$ cat config.mk
export PLATFORM = ihp-sg13g2
export DESIGN_NAME = alu_md
export DESIGN_NICKNAME = d
export VERILOG_FILES = /design/src/rtl/alu_md.sv
export SDC_FILE = /design/constraint.sdc
export NUM_CORES = 1
export LEC_CHECK = 0
export BUFFER_PORTS_ARGS = -buffer_cell sg13g2_buf_2
export CELL_PAD_IN_SITES_DETAIL_PLACEMENT = 0
export CELL_PAD_IN_SITES_GLOBAL_PLACEMENT = 1
export CORE_MARGIN = 22
export CORE_UTILIZATION = 43
export CTS_CLUSTER_SIZE = 4
export DETAILED_ROUTE_END_ITERATION = 16
export GPL_ROUTABILITY_DRIVEN = 0
export PLACE_DENSITY_LB_ADDON = 0.1
export SETUP_SLACK_MARGIN = 0.05
export SKIP_CTS_REPAIR_TIMING = 1
export SYNTH_ARGS = -nofsm -noshare
export SYNTH_HDL_FRONTEND = slang
export SYNTH_SLANG_ARGS = --single-unit
$ cat constraint.sdc
create_clock -name clk_i -period 2.97 [get_ports clk_i]
set_input_delay 0 -clock clk_i [delete_from_list [all_inputs] [get_ports clk_i]]
set_output_delay 0 -clock clk_i [all_outputs]
set_load 0.02 [all_outputs]
$ cat src/rtl/alu_md.sv
// rtl/alu_md.sv - ALU with iterative unsigned multiply/divide unit and HI/LO registers
// Single-cycle ops are combinational; MULTU/DIVU run WIDTH cycles under a start/busy/done handshake.
module alu_md #(
   parameter int WIDTH = 32
) (
   input  logic             clk_i,
   input  logic             rst_i,
   input  logic             start_i,
   input  logic [3:0]       aluop_i,
   input  logic [WIDTH-1:0] src0_i,
   input  logic [WIDTH-1:0] src1_i,
   output logic [WIDTH-1:0] aluout_o,
   output logic             zero_o,
   output logic             ovf_o,
   output logic             busy_o,
   output logic             done_o,
   output logic [WIDTH-1:0] hi_o,
   output logic [WIDTH-1:0] lo_o
);

   localparam int CW = $clog2(WIDTH + 1);

   localparam logic [3:0] OP_ADD   = 4'b0000;
   localparam logic [3:0] OP_SUB   = 4'b0001;
   localparam logic [3:0] OP_OR    = 4'b0010;
   localparam logic [3:0] OP_AND   = 4'b0011;
   localparam logic [3:0] OP_SLT   = 4'b0100;
   localparam logic [3:0] OP_MULTU = 4'b0101;
   localparam logic [3:0] OP_DIVU  = 4'b0110;
   localparam logic [3:0] OP_MFHI  = 4'b0111;
   localparam logic [3:0] OP_MFLO  = 4'b1000;

   typedef enum logic [1:0] {
      IDLE = 2'd0,
      BUSY = 2'd1,
      DONE = 2'd2
   } state_t;

   state_t             state;
   logic [CW-1:0]      count;
   logic               is_div;
   logic [2*WIDTH-1:0] acc;
   logic [WIDTH-1:0]   operand;
   logic [WIDTH-1:0]   hi;
   logic [WIDTH-1:0]   lo;
   logic               busy;
   logic               done;

   logic [WIDTH-1:0]   sum;
   logic [WIDTH-1:0]   difference;
   logic               slt;
   logic               launch;

   logic [WIDTH:0]     mul_sum;
   logic [2*WIDTH-1:0] mul_next;
   logic [WIDTH:0]     div_shift;
   logic [WIDTH-1:0]   div_diff;
   logic               div_borrow;
   logic [2*WIDTH-1:0] div_next;
   logic [2*WIDTH-1:0] acc_next;

   assign sum        = src0_i + src1_i;
   assign difference = src0_i - src1_i;
   assign slt        = $signed(src0_i) < $signed(src1_i);

   always_comb begin
      aluout_o = '0;
      ovf_o    = 1'b0;
      case (aluop_i)
         OP_ADD: begin
            aluout_o = sum;
            ovf_o    = (src0_i[WIDTH-1] == src1_i[WIDTH-1]) && (sum[WIDTH-1] != src0_i[WIDTH-1]);
         end
         OP_SUB: begin
            aluout_o = difference;
            ovf_o    = (src0_i[WIDTH-1] != src1_i[WIDTH-1]) && (difference[WIDTH-1] != src0_i[WIDTH-1]);
         end
         OP_OR:   aluout_o = src0_i | src1_i;
         OP_AND:  aluout_o = src0_i & src1_i;
         OP_SLT:  aluout_o = {{(WIDTH-1){1'b0}}, slt};
         OP_MFHI: aluout_o = hi;
         OP_MFLO: aluout_o = lo;
         default: aluout_o = '0;
      endcase
   end

   assign zero_o = (aluout_o == '0);

   // Multiply: acc = {partial product, remaining multiplier}, shifted right each step.
   assign mul_sum  = {1'b0, acc[2*WIDTH-1:WIDTH]} + (acc[0] ? {1'b0, operand} : '0);
   assign mul_next = {mul_sum, acc[WIDTH-1:1]};

   // Divide: acc = {remainder, dividend/quotient}; a zero divisor never borrows,
   // which naturally yields an all-ones quotient and the dividend as remainder.
   assign div_shift  = {acc[2*WIDTH-1:WIDTH], acc[WIDTH-1]};
   assign div_borrow = div_shift < {1'b0, operand};
   assign div_diff   = div_shift[WIDTH-1:0] - operand;
   assign div_next   = div_borrow ? {acc[2*WIDTH-2:0], 1'b0}
                                  : {div_diff, acc[WIDTH-2:0], 1'b1};

   assign acc_next = is_div ? div_next : mul_next;

   assign launch = start_i && (state != BUSY) &&
                   ((aluop_i == OP_MULTU) || (aluop_i == OP_DIVU));

   always_ff @(posedge clk_i or posedge rst_i) begin
      if (rst_i) begin
         state   <= IDLE;
         count   <= '0;
         is_div  <= 1'b0;
         acc     <= '0;
         operand <= '0;
         hi      <= '0;
         lo      <= '0;
         busy    <= 1'b0;
         done    <= 1'b0;
      end else begin
         case (state)
            IDLE, DONE: begin
               done  <= 1'b0;
               busy  <= 1'b0;
               state <= IDLE;
               if (launch) begin
                  state  <= BUSY;
                  busy   <= 1'b1;
                  count  <= CW'(WIDTH);
                  is_div <= (aluop_i == OP_DIVU);
                  if (aluop_i == OP_DIVU) begin
                     acc     <= {{WIDTH{1'b0}}, src0_i};
                     operand <= src1_i;
                  end else begin
                     acc     <= {{WIDTH{1'b0}}, src1_i};
                     operand <= src0_i;
                  end
               end
            end
            BUSY: begin
               acc <= acc_next;
               if (count == CW'(1)) begin
                  hi    <= acc_next[2*WIDTH-1:WIDTH];
                  lo    <= acc_next[WIDTH-1:0];
                  count <= '0;
                  busy  <= 1'b0;
                  done  <= 1'b1;
                  state <= DONE;
               end else begin
                  count <= count - CW'(1);
               end
            end
            default: begin
               state <= IDLE;
               busy  <= 1'b0;
               done  <= 1'b0;
            end
         endcase
      end
   end

   assign busy_o = busy;
   assign done_o = done;
   assign hi_o   = hi;
   assign lo_o   = lo;

endmodule

Yosys cells after proc, flatten, opt, wreduce, memory -nomap -nowiden
Index checks and enable logic that the tools add are counted.

Register bits: 171. Input bits: 71. Logic and storage cells: 69. Output and inout bits: 100.

Bitwise operators: 2. Reduce and logical (&&, ||, !) cells: 13. Muxes and demuxes: 20. Add/sub/neg operators: 5. Magnitude comparators: 2. Equality and inequality tests: 18.

Operator list (count): $pmux W32 S7 (1); $mux W64 (3); $pmux W64 S2 (1); $mux W32 (3); $sub A32 B32 Y32 (2); $add A32 B32 Y33 (1); $lt A33 B32 Y1 (1); $add A32 B32 Y32 (1); $and A32 B32 Y32 (1); $logic_not A32 Y1 (1); $lt A32 B32 Y1 (1); $or A32 B32 Y32 (1); $eq A4 B3 Y1 const B (4); $mux W6 (2); $pmux W6 S2 (1); $eq A4 B2 Y1 const B (2); $eq A6 B1 Y1 const B (1); $reduce_and A2 Y1 (3); $sub A6 B1 Y6 const B (1); $mux W1 (5); $eq A4 B1 Y1 const B (1); $eq A4 B4 Y1 const B (1); $logic_and A1 B1 Y1 (4); $logic_not A4 Y1 (1); other kinds (13) (17).

Depth between registers and ports, before layout
Gate-level depths: netlist (run 1).

Word-level depth: 5. Gate-level depth with buffers: 21. Mapped depth without buffers: 15.

Least setup slack after synthesis (run 1)
Ideal clock, no wire load.

Path kind: reg-to-reg. Start point: reg operand[3]. End point: reg hi[20], in the netlist hi_o[20]. Library setup time: 130 ps. Setup slack: 604 ps. Arrival: 2236 ps. Clock period less this slack: 2366 ps. Stages on the path, launching flop included: 21. Data required time: 2840 ps. Path buffers: 5. Cell sequence: dfrbpq_1 -> buf_4 -> nor2b_1 -> o21ai_1 -> a22oi_1 -> a221oi_1 -> a21oi_1 -> o21ai_1 -> a221oi_1 -> o21ai_1 -> buf_2 -> a221oi_1 -> a221oi_1 -> buf_2 -> a21o_1 -> buf_4 -> buf_4 -> nand4_1 -> xor2_1 -> mux2_1 -> o21ai_1.

Word-level cells in the longest chain between the ends: 3. Elaborated cells on any way between the ends: 6. Those cells by class: add/sub (2); order compare (1); mux (3).

Ends and longest elaborated chain: start, declared (line 43) `logic [WIDTH-1:0] operand;`; start signal, assigned (line 130) `operand <= src1_i;`; start signal, assigned (line 133) `operand <= src0_i;`; $mux W32 (tied with other cells) (line 90) `assign mul_sum = {1'b0, acc[2*WIDTH-1:WIDTH]} + (acc[0] ? {1'b0, operand} : '0);`; $add A32 B32 Y33 or $mux W64 (tied branches) (line 90, 98); $mux W64 (*) (line 101) `assign acc_next = is_div ? div_next : mul_next;`; end signal, assigned (line 140) `hi <= acc_next[2*WIDTH-1:WIDTH];`; end, declared (line 44) `logic [WIDTH-1:0] hi;`.

Every way passes the cells marked *; elsewhere a longest branch is shown, timed or not. A chain may end at the register's enable or synchronous reset.

Worst setup path in the final report (run 1)
Start point: in src0_i[0]. End point: out zero_o.

Word-level cells in the longest chain between the ends: 3. Elaborated cells on any way between the ends: 7. Those cells by class: add/sub (2); order compare (1); mux (1); bitwise (2); reduce/logical (1).

Ends and longest elaborated chain: start, declared (line 10) `input logic [WIDTH-1:0] src0_i,`; $sub A32 B32 Y32 (tied with other cells) (line 63) `assign difference = src0_i - src1_i;`; $pmux W32 S7 (*) (line 69) `case (aluop_i)`; $logic_not A32 Y1 (*) (line 87) `assign zero_o = (aluout_o == '0);`; end, declared (line 13) `output logic zero_o,`.

Marked as above.

==> impl_metrics.ini, run 1 <==
[routing]
route.metal3.wl_um = 45600
first_iter_violations = 1311
dr.pass1.iters = 5
wl_um = 97300
routed-wl-metal4_um = 4520
route.vias.total = 20202
drc = 0
antenna_left = 0
metal2Wirelength_um = 47200
via_per_inst = 6.73
drt-wirelength-per-cell_um = 32.4

[timing]
hold_violations = 0
fmax_mhz = 353
rsz0062_at_grt = yes
max_slew_margin = 0.780
fin_crit_sh = 0.955
worst_pin_slew_ns = 0.551
fin_worst_skew_ns = 0.0124
drv_fanout = 1
setup_viol = 0
fin_tns_setup_ns = 0
finalCriticalPeriod_ns = 2.84
slew_violations = 0

[global_routing]
grt_first_pass_wirelength_um = 144000
gr-usage-metal3 = 0.202
grt_usage = 0.119
metal4_usage = 0.00483
grt_max_degree = 17
grt_pass1_vias = 20044
grt_overflow = 0
antenna_found_initial = 0
use_metal2 = 0.278
top_usage_layer = Metal2

[clock_tree]
numClockSinks = 169
cts_buffers = 49
path_clk_slew_ns = 0.02
clkLatencyLatePin_ns = 0.30
clockRootBuffer = buf_16
cts_buffer_depth = 3
h-tree-depth = 5
cts_tree = done

[die]
die-width_um = 322
coreArea_um2 = 76700
row_count = 73
ioPinCount = 171
tapCellCount = 0
start_util = 0.433
die_y_um = 322
dieArea_um2 = 104000

[critical_path]
crit_fanout = 8
worstReg2RegStart = operand[7]$_DFFE_PP0P_
startpoint_type = input pin
r2r_end = hi_o[0]$_DFFE_PP0P_
crit_slowest_cell = mux2_1
required_ns = 2.97
critPathMaxStageDelay_ns = 0.22
reg2reg_slack_ns = 0.18
path_common_cell = nor4_2
cp.buffers_inverters = 4
crit_path_cell_trace = buf_2, buf_8, a22oi_1, or4_1, nand3_1, a21o_1, a21o_1, o21ai_1, mux2_1, a221oi_1, and3_2, nand4_1, buf_1, nor4_2, nand4_1, nor4_2, nand3_1, nor4_2, buf_2
arrival_ns = 2.84
endpoint_kind = output pin
crit_type = in -> out
critPathTopFamily = simple AND/OR/NAND/NOR gates
r2r_cells = 19

[outcome]
violations = fanout limit
status = finished with violations

[worst_hold_path]
hp-start = start_i
holdPathEnd = is_div$_DFFE_PP0P_
worstHoldPathCells = 4
min_path_type = in -> reg

[power]
peakVddDrop_v = 0.0301
power_mw = 14.9
p_leak_nw = 2630
powerDensity_nw_per_um2 = 400

[flow_run]
maxCapViolCount = 0

[place]
dp_hpwl_um = 80600
dp_cells = 2900
io_buffers = 170

[final_layout]
fin_cells = 3004
layout-drive-gt1-share = 0.113
num_antenna_cells = 0
area_growth_pct = 12.4
final_util = 0.487
nets = 3068
final.fill_count = 4786

[logic_synthesis]
synth_top_area_frac = 0.249
ys_top_cells_by_area = dfrbpq_1, o21ai_1, nand2_1, xnor2_1, mux2_1
synth-seq-cells = 169
yosysTopAreaCell = dfrbpq_1
syn_nets = 2751
syn_area_um2 = 33200
syn_inst = 2680
synth_warnings = 1
yosysSeqAreaShare = 0.249
postSynthAreaPerCell_um2 = 12.4
synth_cell_types = 42
==> flip-flops by register name, indices dropped and copies added (netlist names) <==
register and flops:
acc 64, count 6, operand 32, lo_o 32, is_div 1, state 2, hi_o 32
==> area by class of cell <==
class                           instances  area [um^2]  area share
Timing Repair Buffer                  586         4810       0.129
Clock buffer                           49         2220      0.0595
Inverter                              130          737      0.0197
Multi-Input combinational cell       2061        21200       0.569
Sequential cell                       169         8290       0.222
Clock inverter                          9         49.0     0.00131
==> cells by family after synthesis <==
group                  synth area share
buffers and inverters             0.116
AO/OA/AOI/OAI                     0.240
multiplexers                     0.0553
AND/OR/NAND/NOR                   0.259
flip-flops                        0.249
XOR/XNOR                         0.0795
==> worst register-to-register path, stage delays in order (launching register included) <==
cell and delay [ns]:
dfrbpq_2 0.18, nand2b_2 0.13, o21ai_1 0.17, nor3_2 0.08, a221oi_1 0.19, a21oi_2 0.13, o21ai_1 0.19, a221oi_1 0.18
nor2_2 0.12, a221oi_1 0.12, a221oi_1 0.19, buf_2 0.14, a21o_1 0.12, buf_8 0.11, buf_8 0.07, buf_1 0.07
nand4_1 0.12, xor2_1 0.13, mux2_1 0.14, o21ai_1 0.08
==> metal layers <==
layer | share of wire | vias to the layer above
Metal2 | 0.48 | 9601
Metal5 | 0.00037 | -
Metal3 | 0.47 | 584
Metal4 | 0.046 | 8
Metal1 | - | 10009
==> per-stage QoR <==
stage | hold WS, ns | worst slack [ns] | area, um^2
floorplan | 0.204 | 0.604 | 33200
global placement | 0.273 | -0.0191 | 34500
detailed placement | 0.275 | -0.0297 | 34500
CTS | -0.0600 | -0.0449 | 36700
global route | 0.000843 | -0.0751 | 37300
finish | 0.0153 | 0.133 | 37300
==> cells in the mapped netlist <==
cell type	n
xor2_1	51
mux2_1	99
a22oi_1	99
nor3_2	1
buf_2	60
nand4_1	60
dfrbpq_1	169
buf_16	5
or4_1	10
or3_1	14
or2_2	4
inv_4	3
nor4_2	3
buf_8	17
buf_4	32
nand2_1	318
nor4_1	19
nor2_2	1
nand3_1	88
nor2b_2	1
a21oi_1	196
and4_2	1
or2_1	19
inv_2	6
buf_1	206
a21o_2	2
nor2_1	185
nand3b_1	19
nor3_1	59
nor2b_1	54
and3_1	12
nand2b_1	71
inv_1	121
o21ai_1	337
a21oi_2	7
xnor2_1	131
nand2b_2	4
a221oi_1	77
and2_1	41
a21o_1	65
and4_1	11
mux2_2	2
==> worst max-delay path by stage <==
stage / startpoint / to / slack, ns / depth (start not counted)
floorplan: operand[3]$_DFFE_PP0P_ / hi_o[20]$_DFFE_PP0P_ / 0.60 / 20
global placement: src0_i[0] / zero_o / -0.02 / 19
detailed placement: src0_i[0] / zero_o / -0.03 / 19
CTS: src0_i[0] / zero_o / -0.04 / 19
global route: operand[7]$_DFFE_PP0P_ / acc[49]$_DFFE_PP0P_ / -0.08 / 19
finish: src0_i[0] / zero_o / 0.13 / 19
==> cell usage in the layout (no fill, tap or decap), types with 3 or more instances in the layout <==
master    instances
a221oi_1         77
nor4_2            6
nor2_2            3
buf_8             8
inv_1           129
xnor2_1         131
nand2b_1         69
nor2b_1          52
mux2_1           99
nand2b_2          6
or4_1            10
nor2_1          183
buf_2           211
nor3_1           53
nor2b_2           3
dfrbpq_2          6
nand4_1          60
or2_1            19
buf_4             3
nand3b_1         19
a21o_1           65
nor3_2            7
a21oi_1         189
nand3_1          88
nor4_1           16
a21oi_2          14
xor2_1           51
buf_16           49
a22oi_1          99
buf_1           362
nand2_1         316
inv_2             7
dfrbpq_1        163
o21ai_1         337
and4_1           10
and2_1           41
or3_1            14
or2_2             4
inv_4             3
and3_1           11
==> where the power goes <==
group          switching [mW]  internal [mW]
clock                   0.911           2.40
combinational            3.99           2.68
sequential              0.674           4.27
total                    5.57           9.34
Power figures use the tool's default switching activity.
==> run 2: changes to the inputs <==
--- a/config.mk
+++ b/config.mk
@@ -14,6 +14,7 @@
 export DETAILED_ROUTE_END_ITERATION = 16
 export GPL_ROUTABILITY_DRIVEN = 0
 export PLACE_DENSITY_LB_ADDON = 0.1
+export REMOVE_ABC_BUFFERS = 1
 export SETUP_SLACK_MARGIN = 0.05
 export SKIP_CTS_REPAIR_TIMING = 1
 export SYNTH_ARGS = -nofsm -noshare
==> impl_metrics.ini, run 2 (synthesis gave the netlist of run 1 again) <==
[routing]
drt-wirelength-per-cell_um = 33.1
metal2Wirelength_um = 46000
antenna_left = 0
first_iter_violations = 1269
route.metal3.wl_um = 46600
route.vias.total = 19993
routed-wl-metal4_um = 5010
via_per_inst = 6.77
dr.pass1.iters = 5
drc = 0
wl_um = 97700

[final_layout]
nets = 3016
num_antenna_cells = 0
final_util = 0.480
layout-drive-gt1-share = 0.103
fin_cells = 2952
area_growth_pct = 10.8
largest_reg_flops = 64
fin_area_um2 = 36800
regMostFlops = acc
layout_common_cells = o21ai_1, buf_1, nand2_1, buf_2, a21oi_1
final_common_cell = o21ai_1

[place]
dp_hpwl_um = 82100
dpl_worst_slack_ns = 0.0589
dp_cells = 2865
placed_area_um2 = 34200
io_buffers = 170

[die]
row_count = 73
coreArea_um2 = 76700
tapCellCount = 0
die-width_um = 322
start_util = 0.433
die_y_um = 322
dieArea_um2 = 104000
ioPinCount = 171

[outcome]
status = finished with violations
violations = fanout limit

[timing]
max_slew_margin = 0.670
finalCriticalPeriod_ns = 2.80
fin_crit_sh = 0.942
setup_viol = 0
worst_pin_slew_ns = 0.827
fin_tns_setup_ns = 0
rsz0062_at_grt = yes
fmax_mhz = 357
drv_fanout = 1
fin_ws_ns = 0.171
slew_violations = 0
hold_violations = 0
fin_worst_skew_ns = 0.00856
worst_hold_slack_ns = 0.0262

[global_routing]
antenna_found_initial = 0
grt_overflow = 0
grt_first_pass_wirelength_um = 144000
grt_pass1_vias = 19534
grt_max_degree = 17
grt_usage = 0.121

[critical_path]
critPathMaxStageDelay_ns = 0.27
arrival_ns = 2.80
endpoint_kind = output pin
required_ns = 2.97
crit_fanout = 8
startpoint_type = input pin
r2r_cells = 17
crit_slowest_cell = nand4_1
crit_path_cell_trace = buf_2, xnor2_1, nor3_1, o21ai_1, nand3_1, a21oi_1, a21oi_1, o21ai_1, nand3_1, a221oi_1, or3_1, and4_1, nand4_1, nor4_2, nand3_1, nor4_2, buf_2
crit_type = in -> out
path_common_cell = nand3_1

[power]
powerDensity_nw_per_um2 = 400
p_leak_nw = 2640
peakVddDrop_v = 0.0127
power_mw = 14.8

[clock_tree]
cts_buffer_depth = 3
numClockSinks = 169
path_clk_slew_ns = 0.02
cts_tree = done
clkLatencyLatePin_ns = 0.30
cts_buffers = 49
h-tree-depth = 5
clockRootBuffer = buf_16

[flow_run]
maxCapViolCount = 0

[worst_hold_path]
min_path_type = in -> reg
worstHoldPathCells = 4
run 2: path summary, 6_finish.rpt:
kind / start / endpoint / slack (ns)
setup reg to reg: operand[2]$_DFFE_PP0P_ / hi_o[27]$_DFFE_PP0P_ / 0.22
setup / recovery: src1_i[15] / zero_o / 0.17
min in group asynchronous: rst_i / acc[17]$_DFFE_PP0P_ / 0.14
hold reg to reg: count[5]$_DFFE_PP0P_ / count[5]$_DFFE_PP0P_ / 0.28
hold / removal: src1_i[27] / acc[27]$_DFFE_PP0P_ / 0.03
max in group asynchronous: rst_i / operand[25]$_DFFE_PP0P_ / 2.06
run 2: power breakdown:
part	switching, mW	internal, mW	total [mW]
sequential	0.715	4.27	4.98
clock	0.901	2.40	3.30
combinational	3.90	2.58	6.47
run 2: area by class of cell:
class                           instances  area (um^2)
Fill cell                            4860        39900
Multi-Input combinational cell       2061        21200
Sequential cell                       169         8290
Timing Repair Buffer                  534         4370
Clock buffer                           49         2220
Inverter                              130          735
Clock inverter                          9         49.0
run 2: routing by layer:
layer   track usage  part of all wire  vias to the layer above
Metal1            -                 -                     9913
Metal2        0.279              0.47                     9350
Metal3        0.206              0.48                      721
Metal4      0.00470             0.051                        9
Metal5            0           0.00025                        -
run 2: critical path: cells and delay by family:
kind                      cells  cell delay, ns
buffers and inverters         2            0.26
xor gates and xnor gates      1            0.21
AOI/OAI and AO/OA             5            0.85
and+or+nand+nor               9            1.47
==> run 3: changes to the inputs <==
--- a/config.mk
+++ b/config.mk
@@ -5,16 +5,15 @@
 export SDC_FILE = /design/constraint.sdc
 export NUM_CORES = 1
 export LEC_CHECK = 0
-export BUFFER_PORTS_ARGS = -buffer_cell sg13g2_buf_2
 export CELL_PAD_IN_SITES_DETAIL_PLACEMENT = 0
 export CELL_PAD_IN_SITES_GLOBAL_PLACEMENT = 1
 export CORE_MARGIN = 22
-export CORE_UTILIZATION = 43
+export CORE_UTILIZATION = 52
 export CTS_CLUSTER_SIZE = 4
 export DETAILED_ROUTE_END_ITERATION = 16
+export DONT_BUFFER_PORTS = 1
 export GPL_ROUTABILITY_DRIVEN = 0
 export PLACE_DENSITY_LB_ADDON = 0.1
-export REMOVE_ABC_BUFFERS = 1
 export SETUP_SLACK_MARGIN = 0.05
 export SKIP_CTS_REPAIR_TIMING = 1
 export SYNTH_ARGS = -nofsm -noshare
==> constraint.sdc (replaced) <==
create_clock -name clk_i -period 3.6 [get_ports clk_i]
set_input_delay 0 -clock clk_i [delete_from_list [all_inputs] [get_ports clk_i]]
set_output_delay 0 -clock clk_i [all_outputs]
set_load 0.02 [all_outputs]
==> impl_metrics.ini, run 3 (synthesis gave the netlist of run 1 again) <==
[die]
ioPinCount = 171
coreArea_um2 = 63000
dieArea_um2 = 88100
row_count = 66
start_util = 0.528
die-width_um = 297
tapCellCount = 0
die_y_um = 297

[global_routing]
antenna_found_initial = 0
grt_pass1_vias = 18644
grt_first_pass_wirelength_um = 136000
grt_usage = 0.132
grt_max_degree = 18
grt_overflow = 0

[place]
io_buffers = 0
dp_hpwl_um = 74500
dp_cells = 2592

[final_layout]
regMostFlops = acc
final_common_cell = o21ai_1
num_antenna_cells = 0
largest_reg_flops = 64
layout_common_cells = o21ai_1, nand2_1, buf_1, a21oi_1, nor2_1
area_growth_pct = 5.38
nets = 2817
fin_cells = 2753
layout-drive-gt1-share = 0.0323
final_util = 0.556

[critical_path]
r2r_cells = 17
crit_fanout = 8
path_common_cell = o21ai_1
endpoint_kind = output pin
crit_type = in -> out
required_ns = 3.60
reg2reg_slack_ns = 0.35
critPathMaxStageDelay_ns = 0.37
r2r_end = hi_o[5]$_DFFE_PP0P_
startpoint_type = input pin
crit_slowest_cell = dlygate4sd3_1
worstReg2RegStart = operand[3]$_DFFE_PP0P_
crit_path_cell_trace = dlygate4sd3_1, inv_2, a221oi_1, nand2_1, o21ai_1, nand3_1, a21oi_1, o21ai_1, and3_1, o21ai_1, nand4_1, buf_1, nor4_1, nand4_1, nor4_2, nand3_1, nor4_2, buf_1
arrival_ns = 3.34

[timing]
hold_violations = 0
drv_fanout = 1
fin_tns_setup_ns = 0
finalCriticalPeriod_ns = 3.34
slew_violations = 0
fin_crit_sh = 0.927
worst_pin_slew_ns = 0.581
rsz0062_at_grt = no
fmax_mhz = 300
fin_worst_skew_ns = 0.0205
max_slew_margin = 0.768
setup_viol = 0

[worst_hold_path]
min_path_type = in -> reg
worstHoldPathCells = 3
hp-start = src0_i[17]
holdPathEnd = operand[17]$_DFFE_PP0P_

[routing]
wl_um = 93600
metal2Wirelength_um = 43300
dr.pass1.iters = 5
route.metal3.wl_um = 44900
drt-wirelength-per-cell_um = 34.0
routed-wl-metal4_um = 5180
first_iter_violations = 1485
route.vias.total = 19816
via_per_inst = 7.20
highest_layer = Metal5
antenna_left = 0
drc = 0

[power]
swShare = 0.393
p_leak_nw = 1920
peakVddDrop_v = 0.0137
clock_power_share = 0.180
switching_power_mw = 4.31
power_mw = 11.0
combPwrFrac = 0.432
seq_power_share = 0.388
powerDensity_nw_per_um2 = 313
internal_power_mw = 6.66

[clock_tree]
cts_tree = done
path_clk_slew_ns = 0.03
numClockSinks = 169
cts_buffer_depth = 3
clockRootBuffer = buf_8
clkLatencyLatePin_ns = 0.39
h-tree-depth = 5
cts_buffers = 49

[outcome]
status = finished with violations
violations = fanout limit

[flow_run]
maxCapViolCount = 0
==> run 3: worst max path at each step <==
stage | from | end | slack [ns] | cells past startpoint
final | src0_i[6] | zero_o | 0.26 | 18
after global routing | src0_i[6] | zero_o | 0.04 | 18
after CTS | operand[2]$_DFFE_PP0P_ | acc[33]$_DFFE_PP0P_ | 0.36 | 17
after detailed placement | operand[2]$_DFFE_PP0P_ | acc[33]$_DFFE_PP0P_ | 0.39 | 17
after global placement | operand[3]$_DFFE_PP0P_ | acc[40]$_DFFE_PP0P_ | 0.47 | 17
after floorplan | rst_i | acc[0]$_DFFE_PP0P_ | 0.52 | 1
==> run 3: metal layers <==
layer,up-vias,track usage
Metal5,-,0
Metal4,23,0.00485
Metal3,833,0.225
Metal2,9454,0.307
Metal1,9506,-
==> run 3: area by class of cell <==
cell class                      instances  area [um^2]
Clock inverter                          9         49.0
Clock buffer                           49         1500
Sequential cell                       169         8280
Timing Repair Buffer                  335         3360
Inverter                              130          735
Fill cell                            3648        28000
Multi-Input combinational cell       2061        21100
==> run 3: through the flow <==
step	worst slack, ns	hold slack (ns)	cell area (um^2)
2_1_floorplan	0.519	0.204	33200
3_3_place_gp	0.475	0.137	31800
3_5_place_dp	0.389	0.137	31800
4_1_cts	0.357	-0.297	33300
5_1_grt	0.0403	0.00970	35000
6_report	0.264	0.00345	35000
==> run 3: power groups by stage <==
stage / registers, mW / logic, mW / clock network, mW
after detailed placement: 4.27 / 4.52 / 0
after CTS: 4.26 / 4.55 / 1.97
after floorplan: 3.82 / 3.92 / 0
after global placement: 4.27 / 4.47 / 0
final: 4.26 / 4.74 / 1.98
after global routing: 4.34 / 5.20 / 2.06
==> run 3: critical path, delay by kind of cell <==
family                 cells  cell delay (ns)
and+or+nand+nor            9             1.60
AOI/OAI and AO/OA          5             0.98
buffers and inverters      4             0.76
